### config.mk
export PLATFORM = asap7
export DESIGN_NAME = mem_port_arbiter
export DESIGN_NICKNAME = d
export VERILOG_FILES = /design/src/rtl/mem_arb_pkg.sv /design/src/rtl/watchdog_counter.sv /design/src/rtl/mem_port_arbiter.sv
export SDC_FILE = /design/constraint.sdc
export NUM_CORES = 1
export LEC_CHECK = 0
export BUFFER_PORTS_ARGS = -buffer_cell BUFx2_ASAP7_75t_R
export CAP_MARGIN = 20
export CORE_ASPECT_RATIO = 1.2
export CORE_MARGIN = 2.5
export CORE_UTILIZATION = 40
export CORNER = TC
export CTS_BUF_LIST = BUFx4_ASAP7_75t_R BUFx8_ASAP7_75t_R BUFx16f_ASAP7_75t_R
export DETAILED_ROUTE_END_ITERATION = 7
export PLACE_DENSITY = 0.93
export SYNTH_ARGS = -nofsm -noshare
export SYNTH_HDL_FRONTEND = slang
export SYNTH_SLANG_ARGS = --single-unit
### constraint.sdc
# times in ps, capacitances in fF
create_clock -name Clock -period 590 [get_ports Clock]
set_clock_uncertainty 20 [all_clocks]
set_input_delay 29.5 -clock Clock [delete_from_list [all_inputs] [get_ports Clock]]
set_output_delay 29.5 -clock Clock [all_outputs]
set_load 1 [all_outputs]
### src/rtl/mem_arb_pkg.sv
// Shared types and defaults for the instruction/data memory port arbiter.
package mem_arb_pkg;

  localparam int WORD_SIZE_DEFAULT = 16;

  // Grant value doubles as the arbiter state encoding.
  typedef enum logic [1:0] {
    GNT_NONE  = 2'd0,
    GNT_INSTR = 2'd1,
    GNT_DATA  = 2'd2
  } grant_t;

endpackage

### src/rtl/watchdog_counter.sv
// Per-transaction stall counter. terminal_o pulses combinationally on the
// LIMIT-th counted cycle; a LIMIT of 0 disables the watchdog entirely.
module watchdog_counter #(
  parameter int LIMIT = 64
) (
  input  logic Clock,
  input  logic Reset,
  input  logic clear_i,
  input  logic count_en_i,
  output logic terminal_o
);

  localparam int CNT_W = (LIMIT > 1) ? $clog2(LIMIT) : 1;
  // count_q holds the stalls seen before this cycle, so the LIMIT-th stall
  // is the one arriving while count_q sits at LIMIT-1.
  localparam logic [CNT_W-1:0] LAST = (LIMIT > 0) ? CNT_W'(LIMIT - 1) : '0;

  logic [CNT_W-1:0] count_q, count_d;

  // Next count: clear has priority over increment.
  always_comb begin
    // NOTE: every combinational output gets a default first so no path can infer a latch.
    count_d = count_q;
    if (clear_i) begin
      count_d = '0;
    end else if (count_en_i) begin
      count_d = count_q + 1'b1;
    end
  end

  // Count register with synchronous reset.
  always_ff @(posedge Clock) begin
    // NOTE: sequential state uses non-blocking assignments so all registers update together.
    if (Reset) begin
      count_q <= '0;
    end else begin
      count_q <= count_d;
    end
  end

  assign terminal_o = (LIMIT != 0) && count_en_i && (count_q == LAST);

endmodule

### src/rtl/mem_port_arbiter.sv
// Arbitrates one single-port, variable-latency memory bus between the
// instruction-fetch port and the data port. Data wins ties; on completion the
// bus is handed straight to the other port if it is waiting.
module mem_port_arbiter
  import mem_arb_pkg::*;
#(
  parameter int WORD_SIZE      = WORD_SIZE_DEFAULT,
  parameter int TIMEOUT_CYCLES = 64
) (
  input  logic                 Clock,
  input  logic                 Reset,
  input  logic [WORD_SIZE-1:0] IAddr,
  input  logic                 IRead,
  output logic [WORD_SIZE-1:0] IRdData,
  output logic                 IWaitreq,
  input  logic [WORD_SIZE-1:0] DAddr,
  input  logic [WORD_SIZE-1:0] DWrData,
  input  logic                 DRead,
  input  logic                 DWrite,
  output logic [WORD_SIZE-1:0] DRdData,
  output logic                 DWaitreq,
  output logic [WORD_SIZE-1:0] MemAddr,
  output logic [WORD_SIZE-1:0] MemWrData,
  output logic                 MemRead,
  output logic                 MemWrite,
  input  logic [WORD_SIZE-1:0] MemRdData,
  input  logic                 MemWaitreq,
  output logic [1:0]           Grant,
  output logic                 ErrProtocol,
  output logic                 ErrTimeout
);

  grant_t state_q, state_d;
  logic   err_proto_q, err_proto_d;
  logic   err_timeout_q, err_timeout_d;
  logic   d_req;
  logic   granted_req;
  logic   wd_count;
  logic   wd_clear;
  logic   wd_fire;
  logic   set_proto;
  logic   set_timeout;

  assign d_req = DRead | DWrite;

  // The granted port's live request is also its memory strobe.
  assign granted_req = (state_q == GNT_DATA)  ? d_req :
                       (state_q == GNT_INSTR) ? IRead : 1'b0;

  assign wd_count = ~Reset & granted_req & MemWaitreq;
  // Any state change starts a fresh tenure for the watchdog.
  assign wd_clear = Reset | (state_d != state_q);

  watchdog_counter #(
    .LIMIT(TIMEOUT_CYCLES)
  ) u_watchdog (
    .Clock      (Clock),
    .Reset      (Reset),
    .clear_i    (wd_clear),
    .count_en_i (wd_count),
    .terminal_o (wd_fire)
  );

  // Next-state selection and the memory-bus / requester-side mux.
  always_comb begin
    state_d     = state_q;
    MemAddr     = '0;
    MemWrData   = '0;
    MemRead     = 1'b0;
    MemWrite    = 1'b0;
    IRdData     = '0;
    DRdData     = '0;
    IWaitreq    = IRead;
    DWaitreq    = d_req;
    set_proto   = 1'b0;
    set_timeout = 1'b0;

    if (Reset) begin
      state_d = GNT_NONE;
    end else begin
      unique case (state_q)
        GNT_NONE: begin
          if (d_req) begin
            state_d = GNT_DATA;
          end else if (IRead) begin
            state_d = GNT_INSTR;
          end
        end

        GNT_INSTR: begin
          MemAddr = IAddr;
          if (!IRead) begin
            // Request withdrawn mid-transaction: abort.
            set_proto = 1'b1;
            state_d   = GNT_NONE;
          end else if (wd_fire) begin
            IWaitreq    = 1'b0;
            set_timeout = 1'b1;
            state_d     = GNT_NONE;
          end else begin
            MemRead = 1'b1;
            if (!MemWaitreq) begin
              IWaitreq = 1'b0;
              IRdData  = MemRdData;
              state_d  = d_req ? GNT_DATA : GNT_NONE;
            end
          end
        end

        GNT_DATA: begin
          MemAddr   = DAddr;
          MemWrData = DWrData;
          if (!d_req) begin
            set_proto = 1'b1;
            state_d   = GNT_NONE;
          end else begin
            // Read and write together is illegal; the write wins.
            if (DRead && DWrite) begin
              set_proto = 1'b1;
            end
            if (wd_fire) begin
              DWaitreq    = 1'b0;
              set_timeout = 1'b1;
              state_d     = GNT_NONE;
            end else begin
              MemWrite = DWrite;
              MemRead  = DRead & ~DWrite;
              if (!MemWaitreq) begin
                DWaitreq = 1'b0;
                DRdData  = MemRdData;
                state_d  = IRead ? GNT_INSTR : GNT_NONE;
              end
            end
          end
        end

        default: state_d = GNT_NONE;
      endcase
    end
  end

  // Sticky error flags: set by any violation, cleared only by reset.
  always_comb begin
    err_proto_d   = err_proto_q | set_proto;
    err_timeout_d = err_timeout_q | set_timeout;
  end

  // State and flag registers, synchronous active-high reset.
  always_ff @(posedge Clock) begin
    if (Reset) begin
      state_q       <= GNT_NONE;
      err_proto_q   <= 1'b0;
      err_timeout_q <= 1'b0;
    end else begin
      state_q       <= state_d;
      err_proto_q   <= err_proto_d;
      err_timeout_q <= err_timeout_d;
    end
  end

  // Grant reads as none for the whole reset cycle, even mid-transaction.
  assign Grant       = Reset ? 2'(GNT_NONE) : 2'(state_q);
  assign ErrProtocol = err_proto_q;
  assign ErrTimeout  = err_timeout_q;

endmodule

==> results.toml, run 1 <==
[status]
status = "finished, final reports clean"

[floorplanning]
rows = 25
io_pins = 142
die_h_um = 12.1
initial_core_util_pct = 42.7
core_area_um2 = 39.7
design.die.area_um2 = 133
die_w_um = 10.9

[timing]
min_period_ps = 385
slew_viol_final = 0
slew_headroom_pct = 37.3
final_hold_viol_count = 0
fin_crit_sh_pct = 65.3
rsz0062_at_grt = "false"
max_freq_mhz = 2600
worst_pin_slew_ps = 201
finalSetupViolCount = 0
setup_tns_ps = 0

[synth]
synth_cells = 163
synthDistinctLibCells = 29
synth-compound-area-share_pct = 22.8
syn_area_per_cell_um2 = 0.104
yosysSeqAreaShare_pct = 17.2
synth_fa_ha_area_share_pct = 0
synth-simple-area-share_pct = 46.6
synth_flop_cell = "DFFHQNx1"
yosysMostFrequentCell = "AND3x1"
synth.cell_area_um2 = 17.0
async_reset_ff_share_pct = 0
synth_nets = 233
synth_comb_area_leader = "simple AND/OR/NAND/NOR gates"
synthTopCellsByCount = "AND3x1, AO32x1, BUFx2, INVx1, DFFHQNx1"
synth_top_area_share_pct = 26.8
yosys_warnings = 1
synth-xor-area-share_pct = 2.84
ys_ff_latch = 10
yosys.area.top_type = "AND3x1"
ys_top_cells_by_area = "AND3x1, DFFHQNx1, AO32x1"

[worst_setup_path]
critical_path_class = "reg2out"
critPathArrivalTime_ps = 336
end_kind = "output pin"
start_kind = "flop"
path_max_fanout = 34
critPathRequiredTime_ps = 541
r2r_cells = 5

[worst_hold_path]
min_path_type = "in2reg"
holdPathStages = 3

[global_routing]
grt_pass1_wl_um = 1240
grt-ovfl-total = 0
grt_pass1_vias = 2083
grt_max_degree = 41
grt_usage_pct = 7.45

[layout]
synthToLayoutAreaGrowth_pct = 64.5
n_antenna_cell = 0
nNetsFinal = 364
drive_above_1_share_pct = 59.2
nFillCells = 247

[clock_tree]
clk_transition_reported_paths_ps = 14
cts_buffers = 3
clk_latency_ps = 47
cts_tree = "done"
ctsResizeCount = 0
clk_path_buf_depth = 2
cts_sinks = 10
htreeDepth = 1
ctsRootBufferMaster = "BUFx4"

[power]
power_w = 0.0000657
p_leak_nw = 28.0
ir_worst_vdd_v = 0.00109
pwr_density_cell_nw_per_um2 = 2350

[drt]
wire_per_inst_um = 2.52
routed_wl_um = 862
drtPass1Iterations = 3
via_per_inst = 6.53
drc_errors = 0
drt_iter0_drc = 65
vias = 2234
ant_nets = 0

[place]
portBuffers = 141
routabilityCongestion = 0.564
dp_hpwl_um = 745

[job]
cap_violations = 0
==> sequential cells by signal, indices dropped and copies added, names as in the netlist <==
name                count
u_watchdog.count_q      6
state_q                 2
ErrProtocol             1
ErrTimeout              1
==> area by class of cell <==
type,count,area [um^2],share of cell area (%)
sequential,10,2.92,10.4
timing repair buffer,143,10.4,37.4
inverter,12,0.539,1.93
multi-input combinational,124,12.3,43.9
tap,50,1.46,5.22
clock buffer,3,0.306,1.10
==> cell families (layout without fill, tap and decap cells) <==
group,after synthesis,count (layout)
AOI/OAI and AO/OA,35,35
xor gates and xnor gates,3,3
buffers and inverters,29,158
DFF,10,10
and+or+nand+nor,86,86
==> timing repair <==
item | in CTS | in global routing
hold buffers | 1 | 0
setup buffers | 0 | 0
endpoints found under the hold margin | 1 | 0
==> cells in the final DEF (no fill, tap or decap), types with 3 or more instances in the layout <==
master,n
OR3x1,4
DFFHQNx1,10
AO21x1,6
OR4x1,3
AND3x1,52
BUFx4,3
AND2x2,3
AO32x1,17
INVx1,11
NOR2x1,5
OA21x2,4
NAND2x1,4
BUFx2,142
AND4x2,5
==> stage by stage <==
stage               utilization [%]  hold slack (ps)  cells  setup WS (ps)  area (um^2)
CTS                            70.3            0.399    342            203         27.9
global route                   70.3             1.22    342            190         27.9
detailed placement             69.3             35.8    338            218         27.5
global placement               69.3             34.1    338            222         27.5
floorplan                         -             32.1    163            303         17.0
finish                         70.3             1.85    342            205         27.9
==> worst paths after layout <==
path | end | slack (ps) | start
worst max-delay path | DWaitreq | 205 | state_q[1]
worst min-delay path | state_q[1] | 2 | MemWaitreq
worst max register to register | u_watchdog.count_q[1] | 222 | state_q[1]
worst min register to register | ErrTimeout | 36 | ErrTimeout
==> critical path, cell delays in order (launching register included) <==
cell	delay, ps
DFFHQNx1	81
NOR2x1	104
AND2x2	49
INVx1	9
OA21x2	23
BUFx2	20
==> where the power goes <==
part,switching [W],total [W],internal (W)
sequential,0.000000671,0.0000215,0.0000208
clock,0.00000646,0.0000156,0.00000912
combinational,0.0000135,0.0000286,0.0000151
==> metal layers <==
layer	routed length, um	track usage (%)	part of all wire [%]
M2	271	13.5	31
M3	322	12.0	37
M6	0	0	0
M4	136	5.50	16
M7	0	0	0
M5	131	6.37	15
No activity file was read; power rests on OpenSTA's default activity.
==> run 2: changes to the inputs <==
--- a/config.mk
+++ b/config.mk
@@ -9,11 +9,11 @@
 export CAP_MARGIN = 20
 export CORE_ASPECT_RATIO = 1.2
 export CORE_MARGIN = 2.5
-export CORE_UTILIZATION = 40
+export CORE_UTILIZATION = 34
 export CORNER = TC
 export CTS_BUF_LIST = BUFx4_ASAP7_75t_R BUFx8_ASAP7_75t_R BUFx16f_ASAP7_75t_R
 export DETAILED_ROUTE_END_ITERATION = 7
-export PLACE_DENSITY = 0.93
+export PLACE_DENSITY = 0.85
 export SYNTH_ARGS = -nofsm -noshare
 export SYNTH_HDL_FRONTEND = slang
 export SYNTH_SLANG_ARGS = --single-unit
==> constraint.sdc (replaced) <==
# times in ps, capacitances in fF
create_clock -name Clock -period 340 [get_ports Clock]
set_clock_uncertainty 20 [all_clocks]
set_input_delay 17 -clock Clock [delete_from_list [all_inputs] [get_ports Clock]]
set_output_delay 17 -clock Clock [all_outputs]
set_load 1 [all_outputs]
==> results.toml, run 2 (same netlist as run 1, synthesis figures left out) <==
[floorplanning]
die_h_um = 12.7
rows = 27
core_area_um2 = 46.5
design.die.area_um2 = 146
die_w_um = 11.4
io_pins = 142
initial_core_util_pct = 36.5

[timing]
rsz0062_at_grt = "true"
final_hold_viol_count = 0
finalSetupViolCount = 0
max_freq_mhz = 2980
slew_headroom_pct = 75.5
slew_viol_final = 0
worst_pin_slew_ps = 78.6
fin_crit_sh_pct = 98.8
min_period_ps = 336

[worst_setup_path]
timing.rr.end = "u_watchdog.count_q[5]"
critPathArrivalTime_ps = 299
critPathRequiredTime_ps = 303
start_kind = "flop"
r2r_cells = 6
path_max_fanout = 5
rr_startpoint = "u_watchdog.count_q[1]"
end_kind = "output pin"
critical_path_class = "reg2out"
r2r_slack_ps = 35

[layout]
final_common_cell = "BUFx2"
largest_reg_flops = 6
top_regs = "u_watchdog.count_q x6, state_q x2"
nNetsFinal = 374
final_cells = 356
layout_common_cells = "BUFx2, AND3x1, AO32x1"
synthToLayoutAreaGrowth_pct = 71.0
largest_register = "u_watchdog.count_q"
n_antenna_cell = 0
drive_above_1_share_pct = 60.9

[worst_hold_path]
holdPathEnd = "state_q[1]"
min_path_type = "in2reg"
hp-start = "IRead"
holdPathStages = 4

[global_routing]
grtUsagem3_pct = 11.6
m2_usage_pct = 11.1
gr-usage-m4_pct = 5.30
grt_pass1_vias = 2091
grt_pass1_wl_um = 1240
grt_usage_pct = 6.67
grt_max_degree = 35
grt-ovfl-total = 0
gr-max-usage-layer = "M3"

[power]
ir_worst_vdd_v = 0.000518
power_w = 0.000116
p_leak_nw = 29.7
pwr_density_cell_nw_per_um2 = 3980

[clock_tree]
cts_sinks = 10
clk_path_buf_depth = 2
cts_tree = "done"
clk_transition_reported_paths_ps = 14
clk_latency_ps = 47
htreeDepth = 1
ctsRootBufferMaster = "BUFx4"
cts_buffers = 3

[status]
status = "finished, final reports clean"

[drt]
vias = 2351
ant_nets = 0
drtPass1Iterations = 2
routed_wl_um = 864
drt_iter0_drc = 160
via_per_inst = 6.60
drc_errors = 0
wire_per_inst_um = 2.43

[place]
portBuffers = 141
dp.cells = 347
routabilityCongestion = 0.556
dp_hpwl_um = 737

[job]
cap_violations = 0
-- run 2: cell count changes in the layout (fill, tap and decap cells not counted) --
cell,delta
BUFx3,+9
BUFx4f,+1
DFFHQNx2,+1
AND2x4,+1
DFFHQNx1,-1
AND2x2,-1
-- run 2: critical path: stages (launching register included) --
cell and delay [ps]:
DFFHQNx1 60, OR4x1 48, OR5x1 49, AO21x2 33, BUFx4f 23, AND3x1 18, BUFx2 20
-- run 2: area by class of cell --
type | instances | area [um^2]
clock buffer | 3 | 0.306
fill | 270 | 17.4
inverter | 12 | 0.539
multi-input combinational | 124 | 12.3
sequential | 10 | 2.93
tap | 54 | 1.57
timing repair buffer | 153 | 11.3
-- run 2: report_power, final --
| group | internal [W] | switching (W) | total (W) | leakage [nW] |
|---|---|---|---|---|
| Clock | 0.0000158 | 0.0000105 | 0.0000263 | 0.358 |
| Combinational | 0.0000280 | 0.0000245 | 0.0000525 | 27.1 |
| Sequential | 0.0000362 | 0.000000630 | 0.0000368 | 2.26 |
| Total | 0.0000799 | 0.0000356 | 0.000116 | 29.7 |
-- run 2: layer usage --
metal	routed length (um)	part of all wire [%]
M7	0	0
M4	145	17
M6	0	0
M2	256	30
M5	119	14
M3	342	40
-- run 2: how the worst max path moves through the flow --
| stage | slack, ps | from | depth (start not counted) | to |
|---|---|---|---|---|
| floorplan | 58 | u_watchdog.count_q[0] | 5 | u_watchdog.count_q[1] |
| detailed placement | 36 | u_watchdog.count_q[0] | 6 | IWaitreq |
| finish | 4 | u_watchdog.count_q[1] | 6 | MemWrite |
| global placement | 39 | u_watchdog.count_q[0] | 6 | DWaitreq |
| CTS | 2 | u_watchdog.count_q[1] | 6 | IWaitreq |
| global route | -4 | u_watchdog.count_q[1] | 6 | MemWrite |
-- run 2: through the flow --
| stage | hold slack [ps] | setup WS (ps) | cell area [um^2] | utilization, % | setup TNS [ps] |
|---|---|---|---|---|---|
| after detailed placement | 30.3 | 36.5 | 28.1 | 60.5 | 0 |
| after global routing | 5.06 | -4.10 | 29.0 | 62.5 | -9.38 |
| after floorplan | 21.1 | 57.7 | 17.0 | - | 0 |
| after global placement | 30.1 | 39.1 | 28.1 | 60.5 | 0 |
| final | 4.07 | 4.13 | 29.0 | 62.5 | 0 |
| after CTS | 1.57 | 2.42 | 28.9 | 62.2 | 0 |
-- run 2: what timing repair did --
item / 4_1_cts / 5_1_grt
gates resized for setup: 1 / 4
pin swaps: 1 / 2
endpoints found under the setup margin: 3 / 3
hold buffers: 3 / 0
cloned: 0 / 0
hold endpoints to repair: 2 / 0
setup buffers: 3 / 0
==> run 3: changes to the inputs <==
--- a/config.mk
+++ b/config.mk
@@ -7,13 +7,13 @@
 export LEC_CHECK = 0
 export BUFFER_PORTS_ARGS = -buffer_cell BUFx2_ASAP7_75t_R
 export CAP_MARGIN = 20
-export CORE_ASPECT_RATIO = 1.2
 export CORE_MARGIN = 2.5
 export CORE_UTILIZATION = 34
 export CORNER = TC
 export CTS_BUF_LIST = BUFx4_ASAP7_75t_R BUFx8_ASAP7_75t_R BUFx16f_ASAP7_75t_R
 export DETAILED_ROUTE_END_ITERATION = 7
 export PLACE_DENSITY = 0.85
+export REMOVE_ABC_BUFFERS = 1
 export SYNTH_ARGS = -nofsm -noshare
 export SYNTH_HDL_FRONTEND = slang
 export SYNTH_SLANG_ARGS = --single-unit
==> results.toml, run 3 (same netlist as run 1, synthesis figures left out) <==
[status]
status = "finished, final reports clean"

[layout]
synthToLayoutAreaGrowth_pct = 71.7
regArea_um2 = 2.93
top_regs = "u_watchdog.count_q x6, state_q x2"
fin_area_um2 = 29.1
n_antenna_cell = 0
nNetsFinal = 376
nFillCells = 264
final_common_cell = "BUFx2"
drive_above_1_share_pct = 61.3
largest_reg_flops = 6
largest_register = "u_watchdog.count_q"
layout_common_cells = "BUFx2, AND3x1, AO32x1"
multi_input_area_um2 = 12.3

[power]
ir_worst_vdd_v = 0.00121
pwr_density_cell_nw_per_um2 = 4350
power_w = 0.000127
p_leak_nw = 30.2

[timing]
fin_crit_sh_pct = 98.2
min_period_ps = 334
rsz0062_at_grt = "false"
finalSetupViolCount = 0
final_hold_viol_count = 0
max_freq_mhz = 3000
slew_viol_final = 0
worst_pin_slew_ps = 73.7
slew_headroom_pct = 77.0

[clock_tree]
clk_transition_reported_paths_ps = 16
cts_buffers = 3
cts_tree = "done"
clk_latency_ps = 48
ctsRootBufferMaster = "BUFx4"
cts_sinks = 10
htreeDepth = 1
clk_path_buf_depth = 2

[job]
cap_violations = 0

[global_routing]
grt-ovfl-total = 0
grt_usage_pct = 6.69
grt_max_degree = 40
grt_pass1_wl_um = 1240
grt_pass1_vias = 2119

[worst_setup_path]
r2r_slack_ps = 41
critPathSlowestCell = "DFFHQNx1"
rr_startpoint = "u_watchdog.count_q[3]"
max_stage_delay_ps = 53
critPathArrivalTime_ps = 297
crit_start = "u_watchdog.count_q[3]"
critPathRequiredTime_ps = 303
endpoint = "IWaitreq"
end_kind = "output pin"
timing.rr.end = "u_watchdog.count_q[1]"
r2r_cells = 6
crit_chain = "OR4x1, OR5x1, AO21x2, AND2x2, OA21x2, BUFx2"
path_max_fanout = 3
critical_path_class = "reg2out"
start_kind = "flop"

[drt]
ant_nets = 0
wl_m4_um = 138
drc_errors = 0
wl_m2_um = 244
drt_iter0_drc = 60
routed_wl_um = 870
wl_m3_um = 323
via_per_inst = 6.77
wire_per_inst_um = 2.45
vias = 2404
drtPass1Iterations = 4

[worst_hold_path]
min_path_type = "in2reg"

[place]
dp_hpwl_um = 743
post_dp_cell_area_um2 = 27.9
routabilityCongestion = 0.567
portBuffers = 141

[floorplanning]
design.die.area_um2 = 146
core_area_um2 = 47.4
initial_core_util_pct = 35.8
die_h_um = 12.1
io_pins = 142
die_w_um = 12.1
rows = 25
run 3: worst min path at each step:
stage	startpoint	to	slack, ps	cells past startpoint
detailed placement	Reset	ErrTimeout	30	2
global placement	Reset	ErrTimeout	31	2
floorplan	Reset	ErrTimeout	-8	1
finish	IRead	ErrProtocol	10	4
CTS	IRead	ErrProtocol	8	4
global route	IRead	ErrProtocol	11	4
run 3: worst max-delay path, delay by kind of cell, from the launching register on:
kind                   cells  cell delay, ps
and+or+nand+nor            3             122
AOI/OAI and AO/OA          2              54
DFF                        1              53
buffers and inverters      1              20
run 3: repair_timing:
action | 4_1_cts | 5_1_grt
hold buffers | 4 | 0
resized for setup | 1 | 2
hold endpoints to repair | 2 | 0
setup buffers | 5 | 0
pin swaps | 1 | 0
cloned | 0 | 0
setup endpoints to repair | 3 | 17
run 3: report_power, final:
| part | total (W) | switching [W] | internal, W |
|---|---|---|---|
| Combinational | 0.0000517 | 0.0000241 | 0.0000276 |
| Clock | 0.0000380 | 0.0000124 | 0.0000256 |
| Sequential | 0.0000373 | 0.00000116 | 0.0000361 |
run 3: through the flow:
| stage | util [%] | hold WS [ps] | setup TNS, ps | worst slack [ps] | cells |
|---|---|---|---|---|---|
| 2_1_floorplan | - | -8.29 | -667 | -80.6 | 146 |
| 3_3_place_gp | 58.9 | 30.8 | 0 | 39.9 | 342 |
| 3_5_place_dp | 58.9 | 29.9 | 0 | 36.8 | 342 |
| 4_1_cts | 61.4 | 8.39 | 0 | 5.11 | 355 |
| 5_1_grt | 61.5 | 11.2 | 0 | 0.811 | 355 |
| 6_report | 61.5 | 9.53 | 0 | 6.16 | 355 |
run 3: area by class of cell:
class / instances / area share, %
Clock buffer: 4 / 1.65
Inverter: 12 / 1.85
Multi-Input combinational cell: 124 / 42.1
Sequential cell: 10 / 10.1
Tap cell: 50 / 5.00
Timing Repair Buffer: 155 / 39.4
run 3: metal layers:
metal  vias to the layer above  share of wire [%]  global-route usage, %
M3                         257                 37                   10.7
M2                        1132                 28                   11.1
M1                         906                  -                      -
M4                         109                 16                   4.89
M5                           0                 19                   7.17
M6                           0                  0                      0
M7                           -                  0                      0
